This run uses the ASAP7 PDK with modified .lib files. The gates' delay, capacitance and power values were changed, so the results differ from those of the original ASAP7. The other PDK files (.lef, .gds, wire RC) are unchanged.

**src/rtl/ir_nec_tx.sv**
```systemverilog
// NEC infrared transmitter: serialises a leader, 32 data bits (LSB first)
// and a stop burst, or a short repeat frame, and drives the IR LED with a
// carrier during marks. Every output is registered from next-state values,
// so busy and the envelope rise in the cycle after a request is accepted.
module ir_nec_tx #(
  parameter int UNIT_CYC     = 28125,
  parameter int CARRIER_DIV  = 1316,
  parameter int CARRIER_HIGH = 439
) (
  input  logic       CLOCK_50,
  input  logic       rst_n,
  input  logic       tx_start,
  input  logic       tx_repeat,
  input  logic [7:0] tx_addr,
  input  logic [7:0] tx_cmd,
  output logic       IRDA_TXD,
  output logic       ir_env,
  output logic       busy,
  output logic       tx_done
);

  localparam int UW = $clog2(UNIT_CYC);
  localparam int CW = $clog2(CARRIER_DIV);
  localparam logic [UW-1:0] UNIT_LAST = UW'(UNIT_CYC - 1);
  localparam logic [CW-1:0] CAR_LAST  = CW'(CARRIER_DIV - 1);
  localparam logic [CW-1:0] CAR_HIGH  = CW'(CARRIER_HIGH);

  typedef enum logic [2:0] {
    S_IDLE       = 3'd0,
    S_LEAD_MARK  = 3'd1,
    S_LEAD_SPACE = 3'd2,
    S_BIT_MARK   = 3'd3,
    S_BIT_SPACE  = 3'd4,
    S_STOP_MARK  = 3'd5
  } state_t;

  state_t        state_q, state_d;
  logic [UW-1:0] unit_q, unit_d;    // cycles within the current unit
  logic [4:0]    seg_q, seg_d;      // units within the current state
  logic [5:0]    bit_q, bit_d;      // data bits already sent
  logic [31:0]   shift_q, shift_d;  // bit 0 is the bit on air
  logic          rep_q, rep_d;      // current frame is a repeat frame
  logic [CW-1:0] car_q, car_d;      // carrier phase within one period
  logic          env_d, txd_d, busy_d, done_d;
  logic          accept_s, unit_end_s, seg_end_s;

  // Number of units spent in a state, minus one.
  function automatic logic [4:0] seg_last(input state_t s, input logic rep, input logic bit_v);
    case (s)
      S_LEAD_MARK:  seg_last = 5'd15;
      S_LEAD_SPACE: seg_last = rep ? 5'd3 : 5'd7;
      S_BIT_SPACE:  seg_last = bit_v ? 5'd2 : 5'd0;
      default:      seg_last = 5'd0;
    endcase
  endfunction

  // States during which the LED envelope is on.
  function automatic logic is_mark(input state_t s);
    case (s)
      S_LEAD_MARK, S_BIT_MARK, S_STOP_MARK: is_mark = 1'b1;
      default:                              is_mark = 1'b0;
    endcase
  endfunction

  // Next-state, timing counters, carrier phase and next output values.
  always_comb begin
    state_d = state_q;
    unit_d  = unit_q;
    seg_d   = seg_q;
    bit_d   = bit_q;
    shift_d = shift_q;
    rep_d   = rep_q;
    car_d   = '0;
    // A request in the tx_done cycle is dropped, not deferred.
    accept_s   = (state_q == S_IDLE) && !tx_done && (tx_start || tx_repeat);
    unit_end_s = (unit_q == UNIT_LAST);
    seg_end_s  = (seg_q == seg_last(state_q, rep_q, shift_q[0]));

    if (state_q == S_IDLE) begin
      unit_d = '0;
      seg_d  = 5'd0;
      bit_d  = 6'd0;
      if (accept_s) begin
        state_d = S_LEAD_MARK;
        if (tx_start) begin
          shift_d = {~tx_cmd, tx_cmd, ~tx_addr, tx_addr};
          rep_d   = 1'b0;
        end else begin
          shift_d = 32'd0;
          rep_d   = 1'b1;
        end
      end else begin
        state_d = S_IDLE;
      end
    end else if (unit_end_s) begin
      unit_d = '0;
      if (seg_end_s) begin
        seg_d = 5'd0;
        case (state_q)
          S_LEAD_MARK:  state_d = S_LEAD_SPACE;
          S_LEAD_SPACE: state_d = rep_q ? S_STOP_MARK : S_BIT_MARK;
          S_BIT_MARK:   state_d = S_BIT_SPACE;
          S_BIT_SPACE: begin
            shift_d = {1'b0, shift_q[31:1]};
            bit_d   = bit_q + 6'd1;
            state_d = (bit_q == 6'd31) ? S_STOP_MARK : S_BIT_MARK;
          end
          S_STOP_MARK: begin
            state_d = S_IDLE;
            bit_d   = 6'd0;
            shift_d = 32'd0;
            rep_d   = 1'b0;
          end
          default:      state_d = S_IDLE;
        endcase
      end else begin
        seg_d = seg_q + 5'd1;
      end
    end else begin
      unit_d = unit_q + 1'b1;
    end

    // Every mark is entered from a space or IDLE, so restarting the phase
    // on entry makes each mark begin with the carrier high.
    if (is_mark(state_d)) begin
      if (!is_mark(state_q)) begin
        car_d = '0;
      end else if (car_q == CAR_LAST) begin
        car_d = '0;
      end else begin
        car_d = car_q + 1'b1;
      end
    end else begin
      car_d = '0;
    end

    env_d  = is_mark(state_d);
    txd_d  = is_mark(state_d) && (car_d < CAR_HIGH);
    busy_d = (state_d != S_IDLE);
    done_d = (state_q == S_STOP_MARK) && (state_d == S_IDLE);
  end

  // State, counters, shift register and registered outputs.
  always_ff @(posedge CLOCK_50 or negedge rst_n) begin
    if (!rst_n) begin
      state_q  <= S_IDLE;
      unit_q   <= '0;
      seg_q    <= 5'd0;
      bit_q    <= 6'd0;
      shift_q  <= 32'd0;
      rep_q    <= 1'b0;
      car_q    <= '0;
      ir_env   <= 1'b0;
      IRDA_TXD <= 1'b0;
      busy     <= 1'b0;
      tx_done  <= 1'b0;
    end else begin
      state_q  <= state_d;
      unit_q   <= unit_d;
      seg_q    <= seg_d;
      bit_q    <= bit_d;
      shift_q  <= shift_d;
      rep_q    <= rep_d;
      car_q    <= car_d;
      ir_env   <= env_d;
      IRDA_TXD <= txd_d;
      busy     <= busy_d;
      tx_done  <= done_d;
    end
  end

endmodule

```
**config.mk**
```make
export PLATFORM = asap7
export DESIGN_NAME = ir_nec_tx
export DESIGN_NICKNAME = d
export VERILOG_FILES = /design/src/rtl/ir_nec_tx.sv
export SDC_FILE = /design/constraint.sdc
export NUM_CORES = 1
export LEC_CHECK = 0
export BUFFER_PORTS_ARGS = -buffer_cell BUFx4_ASAP7_75t_R
export CORE_UTILIZATION = 43
export CORNER = TC
export CTS_CLUSTER_SIZE = 16
export DETAILED_ROUTE_END_ITERATION = 16
export PLACE_DENSITY_LB_ADDON = 0.25
export SLEW_MARGIN = 20
export SYNTH_ARGS = -nofsm -noshare
export SYNTH_HDL_FRONTEND = slang
export SYNTH_SLANG_ARGS = --single-unit
export TC_NLDM_LIB_FILES = /design/modified/asap7sc7p5t_AO_RVT_TT_nldm_211120.lib /design/modified/asap7sc7p5t_INVBUF_RVT_TT_nldm_220122.lib /design/modified/asap7sc7p5t_OA_RVT_TT_nldm_211120.lib /design/modified/asap7sc7p5t_SIMPLE_RVT_TT_nldm_211120.lib /design/modified/asap7sc7p5t_SEQ_RVT_TT_nldm_220123.lib
```
**constraint.sdc**
```tcl
# times in ps, capacitances in fF
create_clock -name CLOCK_50 -period 650 [get_ports CLOCK_50]
set_clock_uncertainty 10 [all_clocks]
set_input_delay 65 -clock CLOCK_50 [delete_from_list [all_inputs] [get_ports CLOCK_50]]
set_output_delay 65 -clock CLOCK_50 [all_outputs]
set_load 3 [all_outputs]
```
**asap7_excerpts/config.mk**
```make
# Some lines of asap7/config.mk
# The design's config.mk overrides what is set with ?=.
export DONT_USE_CELLS          = *x1p*_ASAP7* *xp*_ASAP7*
export DONT_USE_CELLS          += SDF* ICG*
export IO_PLACER_H             ?= M4
export IO_PLACER_V             ?= M5
export MIN_ROUTING_LAYER       ?= M2
export MIN_CLK_ROUTING_LAYER   ?= M4
export MAX_ROUTING_LAYER       ?= M7
```
**asap7_excerpts/tech.lef**
```lef
# Some lines of asap7/lef/asap7_tech_1x_201209.lef
LAYER M2
  TYPE ROUTING ;
  DIRECTION HORIZONTAL ;
  WIDTH 0.018 ;
  PITCH 0.045 0.036 ;
END M2
LAYER M3
  TYPE ROUTING ;
  DIRECTION VERTICAL ;
  PITCH 0.036 ;
  WIDTH 0.018 ;
END M3
LAYER M4
  TYPE ROUTING ;
  DIRECTION HORIZONTAL ;
  PITCH 0.048 ;
  WIDTH 0.024 ;
END M4
LAYER M5
  TYPE ROUTING ;
  DIRECTION VERTICAL ;
  PITCH 0.048 ;
  WIDTH 0.024 ;
END M5
LAYER M6
  TYPE ROUTING ;
  DIRECTION HORIZONTAL ;
  PITCH 0.064 ;
  WIDTH 0.032 ;
END M6
LAYER M7
  TYPE ROUTING ;
  DIRECTION VERTICAL ;
  PITCH 0.064 ;
  WIDTH 0.032 ;
  TYPE ROUTING ;
  DIRECTION VERTICAL ;
END M7
# Some lines of asap7/lef/asap7sc7p5t_28_R_1x_220121a.lef
SITE asap7sc7p5t
  CLASS CORE ;
  SIZE 0.054 BY 0.270 ;
END asap7sc7p5t
```
**asap7_excerpts/setRC.tcl**
```tcl
# Some lines of asap7/setRC.tcl
# Resistance in kohm and capacitance in fF, per um of wire. Final timing uses extracted values instead.
set_layer_rc -layer M2 -resistance 4.62311E-02 -capacitance 1.84542E-01
set_layer_rc -layer M3 -resistance 3.63251E-02 -capacitance 1.53955E-01
set_layer_rc -layer M4 -resistance 2.03083E-02 -capacitance 1.89434E-01
set_layer_rc -layer M5 -resistance 1.93005E-02 -capacitance 1.71593E-01
set_layer_rc -layer M6 -resistance 1.18619E-02 -capacitance 1.76146E-01
set_layer_rc -layer M7 -resistance 1.25311E-02 -capacitance 1.47030E-01
set_wire_rc -signal -resistance 3.23151E-02 -capacitance 1.73323E-01
set_wire_rc -clock -resistance 5.13971E-02 -capacitance 1.44549E-01
```
**asap7_excerpts/modified/cells.lib**
```liberty
/* modified .lib: these are not the original PDK's values */
/* Excerpt of the modified library that the flow read. Cells: for some kinds of gate, the type with
   the most instances after synthesis (run 1). Some cells of the worst setup path after layout (run
   1) are included. Some of that path's arcs have their delay table, with only the index points near
   the path's slews and loads. Where several tables fit an arc's edges, the slowest sets its delay;
   tables that set no delay on this path are left out. Further tables are examples, with their first
   few index points only. All files have the units and conditions of the first. Other cells,
   attributes and tables are omitted. */
/* /design/modified/asap7sc7p5t_AO_RVT_TT_nldm_211120.lib (modified) */
library (asap7sc7p5t_AO_RVT_TT_nldm_211120) {
  delay_model : table_lookup;
  capacitive_load_unit (1,ff);
  leakage_power_unit : "1pW";
  time_unit : "1ps";
  voltage_unit : "1V";
  nom_voltage : 0.7;
  lu_table_template (delay_template_7x7_x1) {
    variable_1 : input_net_transition;
    variable_2 : total_output_net_capacitance;
  }
  cell (AO21x1_ASAP7_75t_R) {
    area : 0.08748;
    leakage_power () {
      value : 114.053;
    }
    pin (Y) {
      direction : output;
      function : "(A1 * A2) + (B)";
      timing () {
        related_pin : "A1";
        timing_sense : positive_unate;
        timing_type : combinational;
        cell_rise (delay_template_7x7_x1) {
          index_1 ("5, 10");
          index_2 ("0.72, 1.44");
          values ( \
            "19.5211, 23.3525", \
            "20.8182, 24.6478" \
          );
        }
      }
    }
    pin (A1) {
      direction : input;
      capacitance : 0.372537;
      rise_capacitance : 0.372537;
      fall_capacitance : 0.366811;
    }
    pin (A2) {
      direction : input;
      capacitance : 0.381913;
      rise_capacitance : 0.381913;
      fall_capacitance : 0.381639;
    }
    pin (B) {
      direction : input;
      capacitance : 0.382394;
      rise_capacitance : 0.378222;
      fall_capacitance : 0.382394;
    }
  }
}
/* /design/modified/asap7sc7p5t_INVBUF_RVT_TT_nldm_220122.lib (modified) */
library (asap7sc7p5t_INVBUF_RVT_TT_nldm_211120) {
  lu_table_template (delay_template_7x7_x1) {
    variable_1 : input_net_transition;
    variable_2 : total_output_net_capacitance;
  }
  power_lut_template (power_template_7x7_x1) {
    variable_1 : input_transition_time;
    variable_2 : total_output_net_capacitance;
  }
  cell (BUFx2_ASAP7_75t_R) {
    area : 0.0729;
    leakage_power () {
      value : 102.319;
    }
    pin (Y) {
      direction : output;
      function : "A";
      timing () {
        related_pin : "A";
        timing_sense : positive_unate;
        timing_type : combinational;
        cell_rise (delay_template_7x7_x1) {
          index_1 ("5, 10");
          index_2 ("1.44, 2.88");
          values ( \
            "15.5966, 18.6502", \
            "17.2338, 20.2232" \
          );
        }
      }
      internal_power () {
        related_pin : "A";
        rise_power (power_template_7x7_x1) {
          index_1 ("5, 10");
          index_2 ("1.44, 2.88, 5.76");
          values ( \
            "0.175531, 0.183925, 0.191505", \
            "0.171849, 0.179547, 0.188131" \
          );
        }
      }
    }
    pin (A) {
      direction : input;
      capacitance : 0.512908;
      rise_capacitance : 0.512908;
      fall_capacitance : 0.512861;
    }
  }
  cell (INVx1_ASAP7_75t_R) {
    area : 0.04374;
    leakage_power () {
      value : 43.485;
    }
    pin (Y) {
      direction : output;
      function : "!A";
      timing () {
        related_pin : "A";
        timing_sense : negative_unate;
        timing_type : combinational;
        cell_rise (delay_template_7x7_x1) {
          index_1 ("5, 10, 20");
          index_2 ("0.72, 1.44, 2.88");
          values ( \
            "7.66694, 10.9238, 17.2888", \
            "9.65629, 12.8936, 19.2173", \
            "12.8685, 16.9481, 23.4927" \
          );
        }
      }
    }
    pin (A) {
      direction : input;
      capacitance : 0.557935;
      rise_capacitance : 0.557935;
      fall_capacitance : 0.557682;
    }
  }
}
/* /design/modified/asap7sc7p5t_OA_RVT_TT_nldm_211120.lib (modified) */
library (asap7sc7p5t_OA_RVT_TT_nldm_211120) {
  lu_table_template (delay_template_7x7_x1) {
    variable_1 : input_net_transition;
    variable_2 : total_output_net_capacitance;
  }
  cell (OA21x2_ASAP7_75t_R) {
    area : 0.10206;
    leakage_power () {
      value : 234.725;
    }
    pin (Y) {
      direction : output;
      function : "(A1 * B) + (A2 * B)";
      timing () {
        related_pin : "A1";
        timing_sense : positive_unate;
        timing_type : combinational;
        cell_rise (delay_template_7x7_x1) {
          index_1 ("5, 10");
          index_2 ("1.44, 2.88, 5.76");
          values ( \
            "23.5591, 27.6782, 34.8276", \
            "25.2578, 29.3741, 36.5147" \
          );
        }
      }
    }
    pin (A1) {
      direction : input;
      capacitance : 0.52695;
      rise_capacitance : 0.519788;
      fall_capacitance : 0.52695;
    }
    pin (A2) {
      direction : input;
      capacitance : 0.555646;
      rise_capacitance : 0.554728;
      fall_capacitance : 0.555646;
    }
    pin (B) {
      direction : input;
      capacitance : 0.544021;
      rise_capacitance : 0.544021;
      fall_capacitance : 0.536855;
    }
  }
}
/* /design/modified/asap7sc7p5t_SIMPLE_RVT_TT_nldm_211120.lib (modified) */
library (asap7sc7p5t_SIMPLE_RVT_TT_nldm_211120) {
  lu_table_template (delay_template_7x7_x1) {
    variable_1 : input_net_transition;
    variable_2 : total_output_net_capacitance;
  }
  power_lut_template (power_template_7x7_x1) {
    variable_1 : input_transition_time;
    variable_2 : total_output_net_capacitance;
  }
  cell (AND2x4_ASAP7_75t_R) {
    area : 0.1458;
    pin (Y) {
      direction : output;
      function : "(A * B)";
      timing () {
        related_pin : "B";
        timing_sense : positive_unate;
        timing_type : combinational;
        cell_rise (delay_template_7x7_x1) {
          index_1 ("5, 10");
          index_2 ("2.88, 5.76, 11.52");
          values ( \
            "27.2664, 32.5116, 41.6756", \
            "29.4612, 34.6883, 43.8591" \
          );
        }
      }
    }
    pin (A) {
      direction : input;
      capacitance : 0.715974;
      rise_capacitance : 0.715974;
      fall_capacitance : 0.700098;
    }
    pin (B) {
      direction : input;
      capacitance : 0.690492;
      rise_capacitance : 0.689815;
      fall_capacitance : 0.690492;
    }
  }
  cell (AND3x1_ASAP7_75t_R) {
    area : 0.08748;
    leakage_power () {
      value : 79.6004;
    }
    pin (Y) {
      direction : output;
      function : "(A * B * C)";
      internal_power () {
        related_pin : "C";
        rise_power (power_template_7x7_x1) {
          index_1 ("5, 10");
          index_2 ("0.72, 1.44, 2.88");
          values ( \
            "0.0894193, 0.0933199, 0.0975124", \
            "0.0864788, 0.0902007, 0.0944183" \
          );
        }
      }
    }
    pin (A) {
      direction : input;
      capacitance : 0.412828;
      rise_capacitance : 0.412371;
      fall_capacitance : 0.412828;
    }
    pin (B) {
      direction : input;
      capacitance : 0.387111;
      rise_capacitance : 0.387111;
      fall_capacitance : 0.378771;
    }
    pin (C) {
      direction : input;
      capacitance : 0.386603;
      rise_capacitance : 0.386603;
      fall_capacitance : 0.377494;
    }
  }
  cell (MAJx2_ASAP7_75t_R) {
    area : 0.13122;
    leakage_power () {
      value : 157.313;
    }
    pin (Y) {
      direction : output;
      function : "(A * B) + (A * C) + (B * C)";
      timing () {
        related_pin : "A";
        timing_sense : positive_unate;
        timing_type : combinational;
        cell_rise (delay_template_7x7_x1) {
          index_1 ("5, 10");
          index_2 ("1.44, 2.88");
          values ( \
            "18.9717, 22.3381", \
            "20.2631, 23.6228" \
          );
        }
      }
    }
    pin (A) {
      direction : input;
      capacitance : 0.424309;
      rise_capacitance : 0.42405;
      fall_capacitance : 0.424309;
    }
    pin (B) {
      direction : input;
      capacitance : 0.800674;
      rise_capacitance : 0.794327;
      fall_capacitance : 0.800674;
    }
    pin (C) {
      direction : input;
      capacitance : 0.680897;
      rise_capacitance : 0.680897;
      fall_capacitance : 0.680306;
    }
  }
  cell (NAND2x1_ASAP7_75t_R) {
    area : 0.08748;
    leakage_power () {
      value : 60.2154;
    }
    pin (Y) {
      direction : output;
      function : "(!A) + (!B)";
      timing () {
        related_pin : "A";
        timing_sense : negative_unate;
        timing_type : combinational;
        cell_rise (delay_template_7x7_x1) {
          index_1 ("5, 10, 20");
          index_2 ("0.72, 1.44, 2.88");
          values ( \
            "13.9053, 17.8773, 25.6246", \
            "16.2039, 20.3064, 28.0277", \
            "21.1059, 25.131, 32.9481" \
          );
        }
      }
    }
    pin (A) {
      direction : input;
      capacitance : 0.81195;
      rise_capacitance : 0.81195;
      fall_capacitance : 0.782256;
    }
    pin (B) {
      direction : input;
      capacitance : 0.812071;
      rise_capacitance : 0.810851;
      fall_capacitance : 0.812071;
    }
  }
  cell (NOR2x1_ASAP7_75t_R) {
    area : 0.08748;
    leakage_power () {
      value : 67.2915;
    }
    pin (Y) {
      direction : output;
      function : "(!A * !B)";
      timing () {
        related_pin : "A";
        timing_sense : negative_unate;
        timing_type : combinational;
        cell_rise (delay_template_7x7_x1) {
          index_1 ("5, 10");
          index_2 ("0.72, 1.44");
          values ( \
            "13.1046, 17.066", \
            "15.2276, 19.2204" \
          );
        }
      }
    }
    pin (A) {
      direction : input;
      capacitance : 0.680925;
      rise_capacitance : 0.655345;
      fall_capacitance : 0.680925;
    }
    pin (B) {
      direction : input;
      capacitance : 0.691682;
      rise_capacitance : 0.691682;
      fall_capacitance : 0.690003;
    }
  }
  cell (OR3x1_ASAP7_75t_R) {
    area : 0.08748;
    leakage_power () {
      value : 64.2112;
    }
    pin (Y) {
      direction : output;
      function : "(A) + (B) + (C)";
    }
    pin (A) {
      direction : input;
      capacitance : 0.419971;
      rise_capacitance : 0.419971;
      fall_capacitance : 0.418483;
    }
    pin (B) {
      direction : input;
      capacitance : 0.392674;
      rise_capacitance : 0.384638;
      fall_capacitance : 0.392674;
    }
    pin (C) {
      direction : input;
      capacitance : 0.392877;
      rise_capacitance : 0.384091;
      fall_capacitance : 0.392877;
    }
  }
  cell (OR4x1_ASAP7_75t_R) {
    area : 0.10206;
    pin (Y) {
      direction : output;
      function : "(A) + (B) + (C) + (D)";
      timing () {
        related_pin : "D";
        timing_sense : positive_unate;
        timing_type : combinational;
        cell_fall (delay_template_7x7_x1) {
          index_1 ("20, 40");
          index_2 ("0.72, 1.44, 2.88");
          values ( \
            "63.6739, 70.2412, 80.8627", \
            "69.1675, 75.7157, 86.2834" \
          );
        }
      }
    }
    pin (A) {
      direction : input;
      capacitance : 0.423284;
      rise_capacitance : 0.423284;
      fall_capacitance : 0.420674;
    }
    pin (B) {
      direction : input;
      capacitance : 0.391817;
      rise_capacitance : 0.384163;
      fall_capacitance : 0.391817;
    }
    pin (C) {
      direction : input;
      capacitance : 0.388922;
      rise_capacitance : 0.381291;
      fall_capacitance : 0.388922;
    }
    pin (D) {
      direction : input;
      capacitance : 0.402735;
      rise_capacitance : 0.393902;
      fall_capacitance : 0.402735;
    }
  }
  cell (TIEHIx1_ASAP7_75t_R) {
    area : 0.04374;
    leakage_power () {
      value : 0.78915;
    }
    pin (H) {
      direction : output;
      function : "1";
    }
  }
  cell (XNOR2x2_ASAP7_75t_R) {
    area : 0.16038;
    leakage_power () {
      value : 219.979;
    }
    pin (Y) {
      direction : output;
      function : "(A * B) + (!A * !B)";
    }
    pin (A) {
      direction : input;
      capacitance : 0.826757;
      rise_capacitance : 0.823134;
      fall_capacitance : 0.826757;
    }
    pin (B) {
      direction : input;
      capacitance : 0.799296;
      rise_capacitance : 0.799296;
      fall_capacitance : 0.710404;
    }
  }
  cell (XOR2x2_ASAP7_75t_R) {
    area : 0.16038;
    pin (Y) {
      direction : output;
      function : "(A * !B) + (!A * B)";
      timing () {
        related_pin : "B";
        timing_sense : negative_unate;
        timing_type : combinational;
        when : "A";
        cell_rise (delay_template_7x7_x1) {
          index_1 ("20, 40, 80");
          index_2 ("1.44, 2.88, 5.76");
          values ( \
            "33.2107, 36.546, 42.2741", \
            "38.3818, 41.775, 47.4994", \
            "45.7614, 49.0948, 54.8149" \
          );
        }
      }
    }
    pin (A) {
      direction : input;
      capacitance : 0.782711;
      rise_capacitance : 0.713275;
      fall_capacitance : 0.782711;
    }
    pin (B) {
      direction : input;
      capacitance : 0.826226;
      rise_capacitance : 0.826226;
      fall_capacitance : 0.819686;
    }
  }
}
/* /design/modified/asap7sc7p5t_SEQ_RVT_TT_nldm_220123.lib (modified) */
library (asap7sc7p5t_SEQ_RVT_TT_nldm_220123) {
  lu_table_template (delay_template_7x7) {
    variable_1 : input_net_transition;
    variable_2 : total_output_net_capacitance;
  }
  power_lut_template (passive_power_template_7x1) {
    variable_1 : input_transition_time;
  }
  cell (DFFASRHQNx1_ASAP7_75t_R) {
    area : 0.37908;
    leakage_power () {
      value : 363.579;
    }
    pin (QN) {
      direction : output;
      function : "IQN";
      timing () {
        related_pin : "CLK";
        timing_sense : non_unate;
        timing_type : rising_edge;
        cell_fall (delay_template_7x7) {
          index_1 ("10, 20, 40");
          index_2 ("2.88, 5.76, 11.52");
          values ( \
            "103.418, 123.562, 155.991", \
            "108.459, 128.607, 161.038", \
            "116.961, 137.114, 169.569" \
          );
        }
      }
    }
    pin (CLK) {
      direction : input;
      capacitance : 0.398093;
      rise_capacitance : 0.398093;
      fall_capacitance : 0.396543;
      internal_power () {
        when : "(!D * !RESETN * !SETN * !QN)";
        rise_power (passive_power_template_7x1) {
          index_1 ("5, 10, 20");
          values ( \
            "0.229632, 0.227133, 0.222936" \
          );
        }
      }
    }
    pin (D) {
      direction : input;
      capacitance : 0.483044;
      rise_capacitance : 0.483044;
      fall_capacitance : 0.480529;
    }
    pin (RESETN) {
      direction : input;
      capacitance : 0.636219;
      rise_capacitance : 0.636219;
      fall_capacitance : 0.634099;
    }
    pin (SETN) {
      direction : input;
      capacitance : 0.928327;
      rise_capacitance : 0.926426;
      fall_capacitance : 0.928327;
    }
    ff (IQN,IQNN) {
      clear : "!SETN";
      clocked_on : "CLK";
      next_state : "!D";
      preset : "!RESETN";
    }
  }
}
```
The following results are with the modified .lib, not the original.
Word-level counts from Yosys, hierarchy flattened
Index checks and enable logic that the tools add are counted.
{"block": "word_totals", "regBits": 77, "input_bits": 20, "out_inout_bits": 4, "word_cells": 86}
{"block": "op_classes", "addsub": 4, "magnitude_cmp": 1, "eq_ne": 13, "mux": 37, "bitwise_logic": 2, "n_reduce_logical": 18}
{"cell": "32-bit 2-to-1 mux", "count": 5}
{"cell": "32-bit case mux with 2 select lines", "count": 1}
{"cell": "11-bit 2-to-1 mux", "count": 3}
{"cell": "15-bit 2-to-1 mux", "count": 2}
{"cell": "3-bit 2-to-1 mux", "count": 6}
{"cell": "6-bit 2-to-1 mux", "count": 3}
{"cell": "8-bit NOT", "count": 2}
{"cell": "15-bit by 1-bit adder with 15-bit output, second input constant", "count": 1}
{"cell": "15-bit equality test, second input constant", "count": 1}
{"cell": "5-bit 2-to-1 mux", "count": 3}
{"cell": "3-bit case mux with 4 select lines", "count": 1}
{"cell": "4-bit case mux with 3 select lines", "count": 1}
{"cell": "6-bit case mux with 2 select lines", "count": 1}
{"cell": "11-bit by 1-bit adder with 11-bit output, second input constant", "count": 1}
{"cell": "11-bit equality test, second input constant", "count": 1}
{"cell": "11-bit by 9-bit < comparator with 1-bit output, second input constant", "count": 1}
{"cell": "1-bit 2-to-1 mux", "count": 10}
{"cell": "3-bit by 2-bit equality test with 1-bit output, second input constant", "count": 3}
{"cell": "3-bit equality test, second input constant", "count": 3}
{"cell": "4-bit AND reduction", "count": 2}
{"cell": "6-bit by 1-bit adder with 6-bit output, second input constant", "count": 1}
{"cell": "3-bit by 1-bit equality test with 1-bit output, second input constant", "count": 2}
{"cell": "6-bit by 5-bit equality test with 1-bit output, second input constant", "count": 1}
{"cell": "3-bit logical NOT", "count": 2}
{"cell": "other kinds (11)", "count": 18}

Longest topological paths before layout
Gate-level depths: netlist (run 1).
{"block": "logic_depth", "ltp_word": 14, "depth_mapped": 10, "ltp_nobuf": 7}

Worst setup path after synthesis (run 1)
Ideal clock, no wire load.
{"block": "synth_timing", "path_kind": "register -> register", "from": "reg unit_q[0]", "to": "reg unit_q[14]", "setup_time_ps": 28.5, "t_arrival_ps": 494.1, "required_ps": 611.5, "setup_slack_ps": 117.5, "path_stages_with_launch": 8, "n_path_buf": 0, "synth_period_minus_slack_ps": 532.5, "path_cell_list": "DFFASRHQNx1 -> OR4x1 -> OR2x2 -> OR3x1 -> OR3x1 -> OR4x1 -> XOR2x2 -> AND2x4"}
{"block": "synth_via", "elab_chain_len": 3, "word_cells_on_any_way": 4, "classes_between": "1 x add/sub; 1 x eq/ne; 2 x mux"}
{"item": "start, declared", "line": "38", "text": "logic [UW-1:0] unit_q, unit_d;"}
{"item": "start signal, assigned", "line": "159", "text": "unit_q <= unit_d;"}
{"item": "15-bit by 1-bit adder with 15-bit output / 15-bit equality test (equally long branches)", "line": "120, 76"}
{"item": "15-bit 2-to-1 mux (*)", "line": "95", "text": "end else if (unit_end_s) begin"}
{"item": "15-bit 2-to-1 mux (*)", "line": "79", "text": "if (state_q == S_IDLE) begin"}
{"item": "via unit_d[14]", "line": "38"}
Mark *: on every way through the listed nets, which the timed path passes. The rest lies on a longest branch.
A chain may end at the register's enable or synchronous reset.

Final worst setup path (run 1)
{"block": "layout_timing", "from": "reg unit_q[1]", "to": "reg unit_q[14]"}
The elaborated chain is that of the path after synthesis.

The excerpt's cells in the synthesized netlist (run 1)
{"cell_type": "DFFASRHQNx1", "count": 77, "total_area_um2": 29.189}
{"cell_type": "BUFx2", "count": 49, "total_area_um2": 3.572}
{"cell_type": "INVx1", "count": 48, "total_area_um2": 2.100}
{"cell_type": "AND3x1", "count": 41, "total_area_um2": 3.587}
{"cell_type": "OA21x2", "count": 32, "total_area_um2": 3.266}
{"cell_type": "AO21x1", "count": 24, "total_area_um2": 2.100}
{"cell_type": "OR3x1", "count": 23, "total_area_um2": 2.012}
{"cell_type": "NAND2x1", "count": 22, "total_area_um2": 1.925}
{"cell_type": "NOR2x1", "count": 13, "total_area_um2": 1.137}
{"cell_type": "OR4x1", "count": 12, "total_area_um2": 1.225}
{"cell_type": "XNOR2x2", "count": 10, "total_area_um2": 1.604}
{"cell_type": "XOR2x2", "count": 3, "total_area_um2": 0.481}
{"cell_type": "AND2x4", "count": 1, "total_area_um2": 0.146}
{"cell_type": "MAJx2", "count": 1, "total_area_um2": 0.131}
{"cell_type": "TIEHIx1", "count": 1, "total_area_um2": 0.044}
{"cell_type": "types not in the excerpt (21)", "count": 121, "total_area_um2": 14.536}
{"cell_type": "all cells", "count": 478, "total_area_um2": 67.053}

Cell delays on the worst setup path of the routed design (run 1)
With extracted wires. A load is pins plus wire; the timer also models wire resistance, so a delay can differ from the table's value at that load.
{"block": "layout_path_start", "path_kind": "register -> register", "launch_clock_arrival_ps": 56.0}
{"cell_type": "DFFASRHQNx1", "pins": "CLK->QN", "edge_in_out": "rise->fall", "input_wire_delay_ps": 0.0, "input_transition_ps": 19.0, "load_fF": 3.65, "cell_delay_ps": 113.2, "out_arrival_ps": 169.2}
{"cell_type": "OR4x1", "pins": "C->Y", "edge_in_out": "fall->fall", "input_wire_delay_ps": 0.2, "input_transition_ps": 66.3, "load_fF": 2.22, "cell_delay_ps": 88.0, "out_arrival_ps": 257.4}
{"cell_type": "OR2x2", "pins": "B->Y", "edge_in_out": "fall->fall", "input_wire_delay_ps": 0.2, "input_transition_ps": 41.6, "load_fF": 2.26, "cell_delay_ps": 57.2, "out_arrival_ps": 314.8}
{"cell_type": "OR3x1", "pins": "C->Y", "edge_in_out": "fall->fall", "input_wire_delay_ps": 0.1, "input_transition_ps": 24.2, "load_fF": 2.26, "cell_delay_ps": 62.6, "out_arrival_ps": 377.5}
{"cell_type": "OR3x1", "pins": "C->Y", "edge_in_out": "fall->fall", "input_wire_delay_ps": 0.2, "input_transition_ps": 38.2, "load_fF": 2.24, "cell_delay_ps": 66.7, "out_arrival_ps": 444.3}
{"cell_type": "OR4x1", "pins": "D->Y", "edge_in_out": "fall->fall", "input_wire_delay_ps": 0.2, "input_transition_ps": 37.7, "load_fF": 1.51, "cell_delay_ps": 75.6, "out_arrival_ps": 520.0}
{"cell_type": "XOR2x2", "pins": "B->Y", "edge_in_out": "fall->rise", "input_wire_delay_ps": 0.1, "input_transition_ps": 32.9, "load_fF": 0.86, "cell_delay_ps": 35.2, "out_arrival_ps": 555.3}
{"cell_type": "AND2x4", "pins": "B->Y", "edge_in_out": "rise->rise", "input_wire_delay_ps": 0.1, "input_transition_ps": 9.4, "load_fF": 0.51, "cell_delay_ps": 24.9, "out_arrival_ps": 580.3}
{"block": "layout_capture", "t_arrival_ps": 580.3, "required_ps": 671.5, "setup_slack_ps": 91.1}

The following results are with the modified .lib, not the original.
==> results.yml, run 1 <==
clock_network:
  cts_inserted_buffers: 9
  post_cts_resized: 0
  cts_tree: "done"
  postCtsSetupBuffers: 0
  root_buffer: "BUFx4"
  ctsHoldBuffers: 0
  clockBufferDepth: 2
  h-tree-depth: 3
  clkTransAtPathRegs_ps: 19
  cts_num_sinks: 77
  clock_latency_ps: 57
grt:
  grt_start_max_net_pins: 78
  use_m2: 0.172
  track_usage: 0.0739
  grt_use_m4: 0.0202
  grt_pass1_vias: 4249
  grt_pass1_wl_um: 2040
  gr-usage-m3: 0.147
  grt.overflow.total: 0
  grt-busiest-layer: "M2"
timing:
  finalCritPeriodShare: 0.860
  setup_tns_ps: 0
  fin_hold_ws_ps: 1.58
  setup_viol: 0
  post-route-min-period_ps: 559
  rsz0062_at_grt: "no"
  achievable-frequency_mhz: 1790
  hold_viol_final: 0
  slew_headroom: 0.460
  final_max_slew_viol_count: 0
  worst_pin_slew_ps: 173
placed_design:
  hpwl_um: 813
  port_buffers: 23
  gp_congestion: 0.526
  placed_area_um2: 72.5
hold_path:
  hp-class: "in -> async"
cells_and_area:
  fin_area_um2: 74.3
  drive_above_1_share: 0.260
  syn_to_final_growth_pct: 10.9
  fin_util: 0.493
  n_antenna_cell: 0
  layout.nets: 567
route:
  drc_errors: 0
  wl_um: 1220
  ant_nets: 0
  wl_per_cell_um: 1.90
  drtIter0Drc: 138
  vias_per_cell: 7.15
  dr_total_vias: 4583
  drt_pre_antenna_iters: 4
critical_path:
  critical_path_arrival_ps: 580
  path_max_fanout: 5
  ff2ff_path_depth: 7
  end_kind: "flip-flop"
  crit_chain: "OR4x1 > OR2x2 > OR3x1 > OR3x1 > OR4x1 > XOR2x2 > AND2x4"
  crit_start: "unit_q[1]"
  cp_slowest_cell: "DFFASRHQNx1"
  reg2reg_slack_ps: 91
  cpPeakStageDelay_ps: 113
  r2r_end: "unit_q[14]"
  rr_startpoint: "unit_q[1]"
  path_class: "reg -> reg"
  startpoint_type: "flip-flop"
  crit_end: "unit_q[14]"
  worst-endpoint-required_ps: 671
logic_synthesis:
  postSynthAreaPerCell_um2: 0.140
  synth_cells: 478
  synth_top_area_frac: 0.435
  synth.most_common_cell: "DFFASRHQNx1"
  ys_ff_latch: 77
  synth_cell_types: 36
  yosys.area.top_type: "DFFASRHQNx1"
  synth_area_leaders: "DFFASRHQNx1 44%, AND3x1 5.3%, BUFx2 5.3%"
  ys_warn_count: 1
  synth_common_cells: "77 x DFFASRHQNx1, 49 x BUFx2, 48 x INVx1"
  async_flop_share: 1.00
  syn_area_um2: 67.1
  synth_ff_type: "DFFASRHQNx1"
  ys_seq_area_frac: 0.435
power_and_ir_drop:
  power_density_nw_per_um2: 2480
  leakage_nw: 62.1
  ir_drop_v: 0.000778
  total_power_mw: 0.184
run:
  cap_violations: 0
floorplan:
  die_h_um: 14.5
  dieArea_um2: 210
  die_width_um: 14.5
  core_area_um2: 151
  core.rowCount: 45
  start_util: 0.444
  num_io_pins: 24
status:
  status: "completed"
layer usage:
metal	wire, µm	share of wire
M2	487	0.40
M7	0	0
M3	603	0.50
M6	0	0
M5	26	0.021
M4	100	0.082
cell type report:
class / instances / area (µm²)
repair buffers: 31 / 3.05
fillers: 781 / 76.6
well taps: 90 / 2.62
inverters: 49 / 2.16
tie cells: 77 / 3.37
flip-flops and latches: 77 / 29.2
clock buffers: 15 / 1.87
multi-input cells: 302 / 32.1
report_power, final:
group          total [mW]  switching (mW)  internal [mW]
Sequential         0.0798               0         0.0797
Combinational     0.00958         0.00665        0.00289
Clock              0.0949          0.0424         0.0524
how the worst min path moves through the flow:
stage / depth (start not counted) / to / slack (ps)
6_report: 1 / unit_q[9] / 2
5_1_grt: 1 / unit_q[9] / 3
4_1_cts: 1 / unit_q[8] / 5
3_5_place_dp: 1 / shift_q[9] / 71
3_3_place_gp: 1 / bit_q[5] / 70
2_1_floorplan: 0 / IRDA_TXD / 23
flip-flops by register name, indices dropped and copies added, names as in the netlist:
name / count
shift_q: 32
tx_done: 1
rep_q: 1
car_q: 11
ir_env: 1
bit_q: 6
seg_q: 5
busy: 1
IRDA_TXD: 1
unit_q: 15
state_q: 3
cells by family (layout without fill, tap and decap cells):
group	count (synthesis)	in the layout	share of synthesized area
other	1	77	0.000652
and+or+nand+nor	154	154	0.214
AOI/OAI and AO/OA	134	134	0.232
xor gates and xnor gates	13	13	0.0311
adders and majority gates	1	1	0.00196
DFF	77	77	0.435
buffers and inverters	98	95	0.0855
cells in the final DEF (no fill, tap or decap), types with 6 or more instances in the layout:
master	count
OR2x2	16
INVx1	48
OR4x1	12
XNOR2x2	10
BUFx3	8
OA22x2	15
NAND2x1	22
OR3x1	23
DFFASRHQNx1	77
AO32x1	18
AO21x1	24
AND2x2	9
OA21x2	32
TIEHIx1	77
OAI21x1	7
OA211x2	6
BUFx4	32
NOR2x1	13
AOI21x1	19
AND3x1	41
critical path, delay by kind of cell, from the launching register on:
kind          cells  cell delay (ps)
flops             1              113
xor+xnor          1               35
simple gates      6              375
metrics by stage:
stage               std cells  setup slack (ps)
detailed placement        626              94.7
CTS                       641              91.4
floorplan                 554               117
global placement          626               102
global route              641              77.1
finish                    641              91.1
(Power assumes the default switching activity.)
==> run 2, diff against run 1 <==
- ABC_AREA: unset -> 1
The following results are with the modified .lib, not the original.
==> run 2 against run 1 <==
Critical path depth is 3 higher. First-iteration DRC count is 43% lower. Final area is 3.8% higher. Global-route usage is 0.69 points lower. Sequential share of layout area is 1.4 points lower. Synthesized cell count is 20% higher. Non-clock buffer count is 3 lower. Routed wire length is 5.2% lower. Clock power is 4.1% higher. Fmax is 3.0% lower. Via count is 1.0% lower. Largest power group unchanged.
==> results.yml, run 2 <==
power_and_ir_drop:
  power_density_nw_per_um2: 2520
  leakage_nw: 58.5
  ir_drop_v: 0.00101
clock_network:
  root_buffer: "BUFx4"
  h-tree-depth: 3
  cts_num_sinks: 77
  clkTransAtPathRegs_ps: 21
  postCtsSetupBuffers: 0
  cts_inserted_buffers: 9
  cts_tree: "done"
  clockBufferDepth: 2
  post_cts_resized: 0
  clock_latency_ps: 58
  ctsHoldBuffers: 1
logic_synthesis:
  ys_seq_area_frac: 0.405
  synth_ff_type: "DFFASRHQNx1"
  synth_cell_types: 33
  async_flop_share: 1.00
  ys_ff_latch: 77
  synth_fa_ha_area_frac: 0
  yosys.area.top_type: "DFFASRHQNx1"
  synth_comb_area_leader: "simple AND/OR/NAND/NOR gates"
  synth.most_common_cell: "INVx1"
  syn_area_um2: 72.0
  synth_area_leaders: "DFFASRHQNx1 41%, NOR2x1 8.0%, INVx1 7.0%"
  ys_warn_count: 1
  synth_common_cells: "116 x INVx1, 77 x DFFASRHQNx1, 66 x NOR2x1"
  yosys.area_share.xor_xnor: 0.0267
  synth_cells: 572
  postSynthAreaPerCell_um2: 0.126
  synth_top_area_frac: 0.405
  synth_compound_area_frac: 0.180
  synthSimpleGateAreaFrac: 0.234
floorplan:
  num_io_pins: 24
  core.rowCount: 47
  die_h_um: 14.9
  core_area_um2: 164
  die_width_um: 14.9
  dieArea_um2: 223
  start_util: 0.440
route:
  vias_per_cell: 6.34
  wl_per_cell_um: 1.62
  drt_pre_antenna_iters: 2
  wl_um: 1160
  dr_total_vias: 4535
  ant_nets: 0
  drtIter0Drc: 78
  drc_errors: 0
timing:
  rsz0062_at_grt: "no"
  setup_tns_ps: 0
  hold_viol_final: 0
  achievable-frequency_mhz: 1740
  slew_headroom: 0.479
  post-route-min-period_ps: 576
  setup_viol: 0
  worst_pin_slew_ps: 167
  finalCritPeriodShare: 0.887
  layout_setup_ws_ps: 73.7
  final_max_slew_viol_count: 0
critical_path:
  critPathTopFamily: "simple AND/OR/NAND/NOR gates"
  end_kind: "flip-flop"
  path_buf_inv: 0
  path_class: "reg -> reg"
  crit_chain: "NOR2x2 > NAND2x1 > OAI21x1 > XOR2x2 > NAND3x2 > AO21x2 > AOI21x1 > AND2x4 > NOR2x1 > AO21x1"
  startpoint_type: "flip-flop"
  critical_path_arrival_ps: 617
  cpPeakStageDelay_ps: 140
  cp_slowest_cell: "DFFASRHQNx1"
  path_max_fanout: 64
  worst-endpoint-required_ps: 690
grt:
  grt_start_max_net_pins: 78
  gr-usage-m3: 0.126
  grt-busiest-layer: "M2"
  grt_pass1_vias: 4251
  track_usage: 0.0670
  grt_use_m4: 0.0183
  use_m2: 0.162
  grt.overflow.total: 0
  grt_pass1_wl_um: 1990
placed_design:
  port_buffers: 23
  hpwl_um: 819
  dp_cells: 698
  post-place-ws_ps: 85.6
  gp_congestion: 0.568
cells_and_area:
  largest_reg_flops: 32
  final_common_cell: "INVx1"
  syn_to_final_growth_pct: 7.17
  reg_top3: "shift_q: 32 flops, unit_q: 15 flops, car_q: 11 flops"
  drive_above_1_share: 0.143
  final.fill_count: 852
  layout.cells.non_filler: 715
  n_antenna_cell: 0
  final_cell_mix: "116 x INVx1, 77 x DFFASRHQNx1, 77 x TIEHIx1"
  top_register: "shift_q"
  layout.nets: 636
run:
  cap_violations: 0
status:
  status: "completed"
hold_path:
  hp-class: "in -> async"
## run 2: cell count changes in the layout (fill, tap and decap cells not counted), moves of 10 or more
cell     delta
INVx1      +68
NOR2x1     +53
OA21x2     -28
AO21x1     +26
OR3x1      -19
OR2x2      -16
OA22x2     -15
AO32x1     +13
AND3x1     -12
OR4x1      -11
XNOR2x2    -10
## run 2: worst reg2reg max path, delay by kind of cell (launching register included)
family	cells	stage delay (ps)
flops	1	140
xor+xnor	1	38
simple gates	5	247
compound gates	4	135
## run 2: metal layers
metal | part of all wire | wire length (µm) | vias to the layer above
M1 | - | - | 1788
M2 | 0.42 | 489 | 2537
M3 | 0.48 | 559 | 187
M4 | 0.072 | 83 | 23
M5 | 0.020 | 23 | 0
M6 | 0 | 0 | 0
M7 | 0 | 0 | -
## run 2: final cells by class
cell class	instances	area, µm²	share of cell area
clock inverter	4	0.306	0.00397
multi-input combinational	304	31.8	0.412
timing repair buffer	28	2.77	0.0359
inverter	119	5.31	0.0688
tap	94	2.74	0.0355
clock buffer	12	1.71	0.0221
tie	77	3.37	0.0437
sequential	77	29.2	0.378
## run 2: final timing paths
path	to	cells after the start	slack (ps)	startpoint
max	shift_q[20]	10	74	state_q[0]
min	unit_q[14]	2	9	rst_n
max reg2reg	shift_q[20]	10	74	state_q[0]
min reg2reg	rep_q	1	72	rep_q
max in group asynchronous	shift_q[4]	2	564	rst_n
min in group CLOCK_50	shift_q[19]	3	39	tx_cmd[3]
## run 2: per-stage QoR
step	utilization	cell area, µm²	power, mW	hold WS [ps]
after CTS	0.471	77.2	0.196	14.0
after global routing	0.471	77.2	0.202	13.9
final	0.471	77.2	0.195	9.29
after global placement	0.458	75.1	0.0985	69.5
after detailed placement	0.458	75.1	0.0985	69.3
after floorplan	-	75.3	0.0926	23.3
## run 2: cell families after synthesis
| logic type | count (synthesis) |
|---|---|
| compound gates | 122 |
| xor+xnor | 12 |
| buf+inv | 190 |
| flops | 77 |
| simple gates | 170 |
| other cells | 1 |
## run 2: power breakdown
group          internal [mW]  leakage (nW)  switching, mW  total, mW
clock                 0.0529          1.98         0.0459     0.0988
combinational        0.00296          39.2        0.00685    0.00986
sequential            0.0861          17.3              0     0.0862
total                  0.142          58.5         0.0528      0.195
==> run 3, diff against run 2 <==
- BUFFER_PORTS_ARGS: -buffer_cell BUFx4_ASAP7_75t_R -> unset
- CTS_BUF_LIST: unset -> BUFx4_ASAP7_75t_R
- DONT_BUFFER_PORTS: unset -> 1
The following results are with the modified .lib, not the original.
==> run 3 against run 2 <==
Routed wire length up 1.0%. Count of clock-buffer cells in the layout shrank 3. Register-to-register slack about the same. Sequential share of layout area rose by 1.4 points. Non-clock buffer count decreased by 21. Fmax about the same. Clock power decreased by 26%. Sequential power hardly changed. First-iteration DRC count is 6.4% lower. Die area did not move. Critical endpoint is now shift_q[24]. Highest routed layer unchanged.
==> results.yml, run 3 (same netlist as run 2, synthesis figures left out) <==
clock_network:
  cts_inserted_buffers: 9
  root_buffer: "BUFx4"
  h-tree-depth: 3
  clkTransAtPathRegs_ps: 20
  cts_tree: "done"
  postCtsSetupBuffers: 0
  clock_latency_ps: 57
  clockBufferDepth: 2
  cts_num_sinks: 77
critical_path:
  cpPeakStageDelay_ps: 137
  crit_chain: "INVx4 > NOR2x1 > NAND2x1 > OAI21x1 > XOR2x2 > NAND3x2 > AO21x2 > AOI21x1 > AND2x4 > NOR2x1 > AO21x1"
  worst-endpoint-required_ps: 689
  reg2reg_slack_ps: 74
  cp_slowest_cell: "DFFASRHQNx1"
  startpoint_type: "flip-flop"
  path_max_fanout: 64
  path_class: "reg -> reg"
  cp_common_cell: "NOR2x1"
  end_kind: "flip-flop"
  critical_path_arrival_ps: 616
placed_design:
  post-place-ws_ps: 85.1
  port_buffers: 0
  hpwl_um: 819
  gp_congestion: 0.565
timing:
  rsz0062_at_grt: "no"
  slew_headroom: 0.511
  finalCritPeriodShare: 0.887
  final_max_slew_viol_count: 0
  hold_viol_final: 0
  post-route-min-period_ps: 576
  setup_tns_ps: 0
  worst_pin_slew_ps: 157
  layout_setup_ws_ps: 73.6
  setup_viol: 0
  achievable-frequency_mhz: 1730
power_and_ir_drop:
  total_power_mw: 0.166
  p_sw_frac: 0.307
  p_switching_mw: 0.0510
  pwr-share-comb: 0.038
  p_seq_frac: 0.518
  leakage_nw: 55.4
  clkPwrFrac: 0.443
  power_density_nw_per_um2: 2230
  internal_power_mw: 0.115
  ir_drop_v: 0.000690
route:
  dr_total_vias: 4461
  drc_errors: 0
  ant_nets: 0
  vias_per_cell: 6.43
  wl_um: 1170
  drt_pre_antenna_iters: 4
  drtIter0Drc: 73
  wl_per_cell_um: 1.68
cells_and_area:
  final_cell_mix: "117 x INVx1, 77 x DFFASRHQNx1, 77 x TIEHIx1"
  layout.nets: 615
  final_common_cell: "INVx1"
  multi_input_area_um2: 31.8
  largest_reg_flops: 32
  reg_top3: "shift_q: 32 flops, unit_q: 15 flops, car_q: 11 flops"
  ff_latch_area_um2: 29.2
  syn_to_final_growth_pct: 3.40
  n_antenna_cell: 0
  drive_above_1_share: 0.112
  top_register: "shift_q"
  final.fill_count: 871
floorplan:
  die_h_um: 14.9
  core_area_um2: 164
  dieArea_um2: 223
  start_util: 0.440
  num_io_pins: 24
  die_width_um: 14.9
  core.rowCount: 47
grt:
  grt_pass1_wl_um: 1960
  track_usage: 0.0664
  grt.overflow.total: 0
  grt_start_max_net_pins: 78
  grt_pass1_vias: 4195
hold_path:
  hp-class: "in -> reg"
status:
  status: "completed"
run:
  cap_violations: 0
## run 3: critical path, delay by kind of cell (launching register included)
family                 cells  cell delay [ps]
AO/OA/AOI/OAI              4              131
XOR/XNOR                   1               37
buffers and inverters      1               30
flip-flops                 1              137
AND/OR/NAND/NOR            5              208
## run 3: worst paths after layout
kind	from	to	cells after the start
max in group asynchronous	rst_n	unit_q[14]	4
worst min-delay path	tx_start	rep_q	2
worst max-delay path	state_q[2]	shift_q[24]	11
worst max register to register	state_q[2]	shift_q[24]	11
worst min register to register	rep_q	rep_q	1
min in group asynchronous	rst_n	unit_q[13]	3
## run 3: final cells by class
cell class                 count  area share
multi-input combinational    304       0.427
sequential                    77       0.392
inverter                     119      0.0713
tie                           77      0.0452
tap                           94      0.0368
clock buffer                   9      0.0123
timing repair buffer           7     0.00881
clock inverter                 7     0.00666
## run 3: power by group through the flow
stage	Clock, mW	Combinational [mW]	Sequential, mW
after CTS	0.0763	0.00634	0.0861
after global placement	0	0.00331	0.0887
after floorplan	0	0.00380	0.0888
after global routing	0.0801	0.00715	0.0860
final	0.0736	0.00638	0.0861
after detailed placement	0	0.00329	0.0887
## run 3: timing repair
action,4_1_cts,5_1_grt
hold buffers,4,0
hold endpoints to repair,77,0
setup endpoints to repair,0,0
## run 3: per-layer routing
| layer | track usage | vias up | routed length [µm] |
|---|---|---|---|
| M1 | - | 1746 | - |
| M2 | 0.155 | 2523 | 497 |
| M3 | 0.128 | 171 | 557 |
| M4 | 0.0197 | 21 | 83 |
| M5 | 0.0232 | 0 | 29 |
| M6 | 0 | 0 | 0 |
| M7 | 0 | - | 0 |
## run 3: stage by stage
step	cell area (µm²)	hold slack, ps	std cells	util
final	74.4	11.7	694	0.455
after detailed placement	72.6	24.2	674	0.444
after CTS	74.4	4.88	694	0.455
after global placement	72.6	24.3	674	0.444
after floorplan	75.3	23.3	648	-
after global routing	74.4	5.74	694	0.455
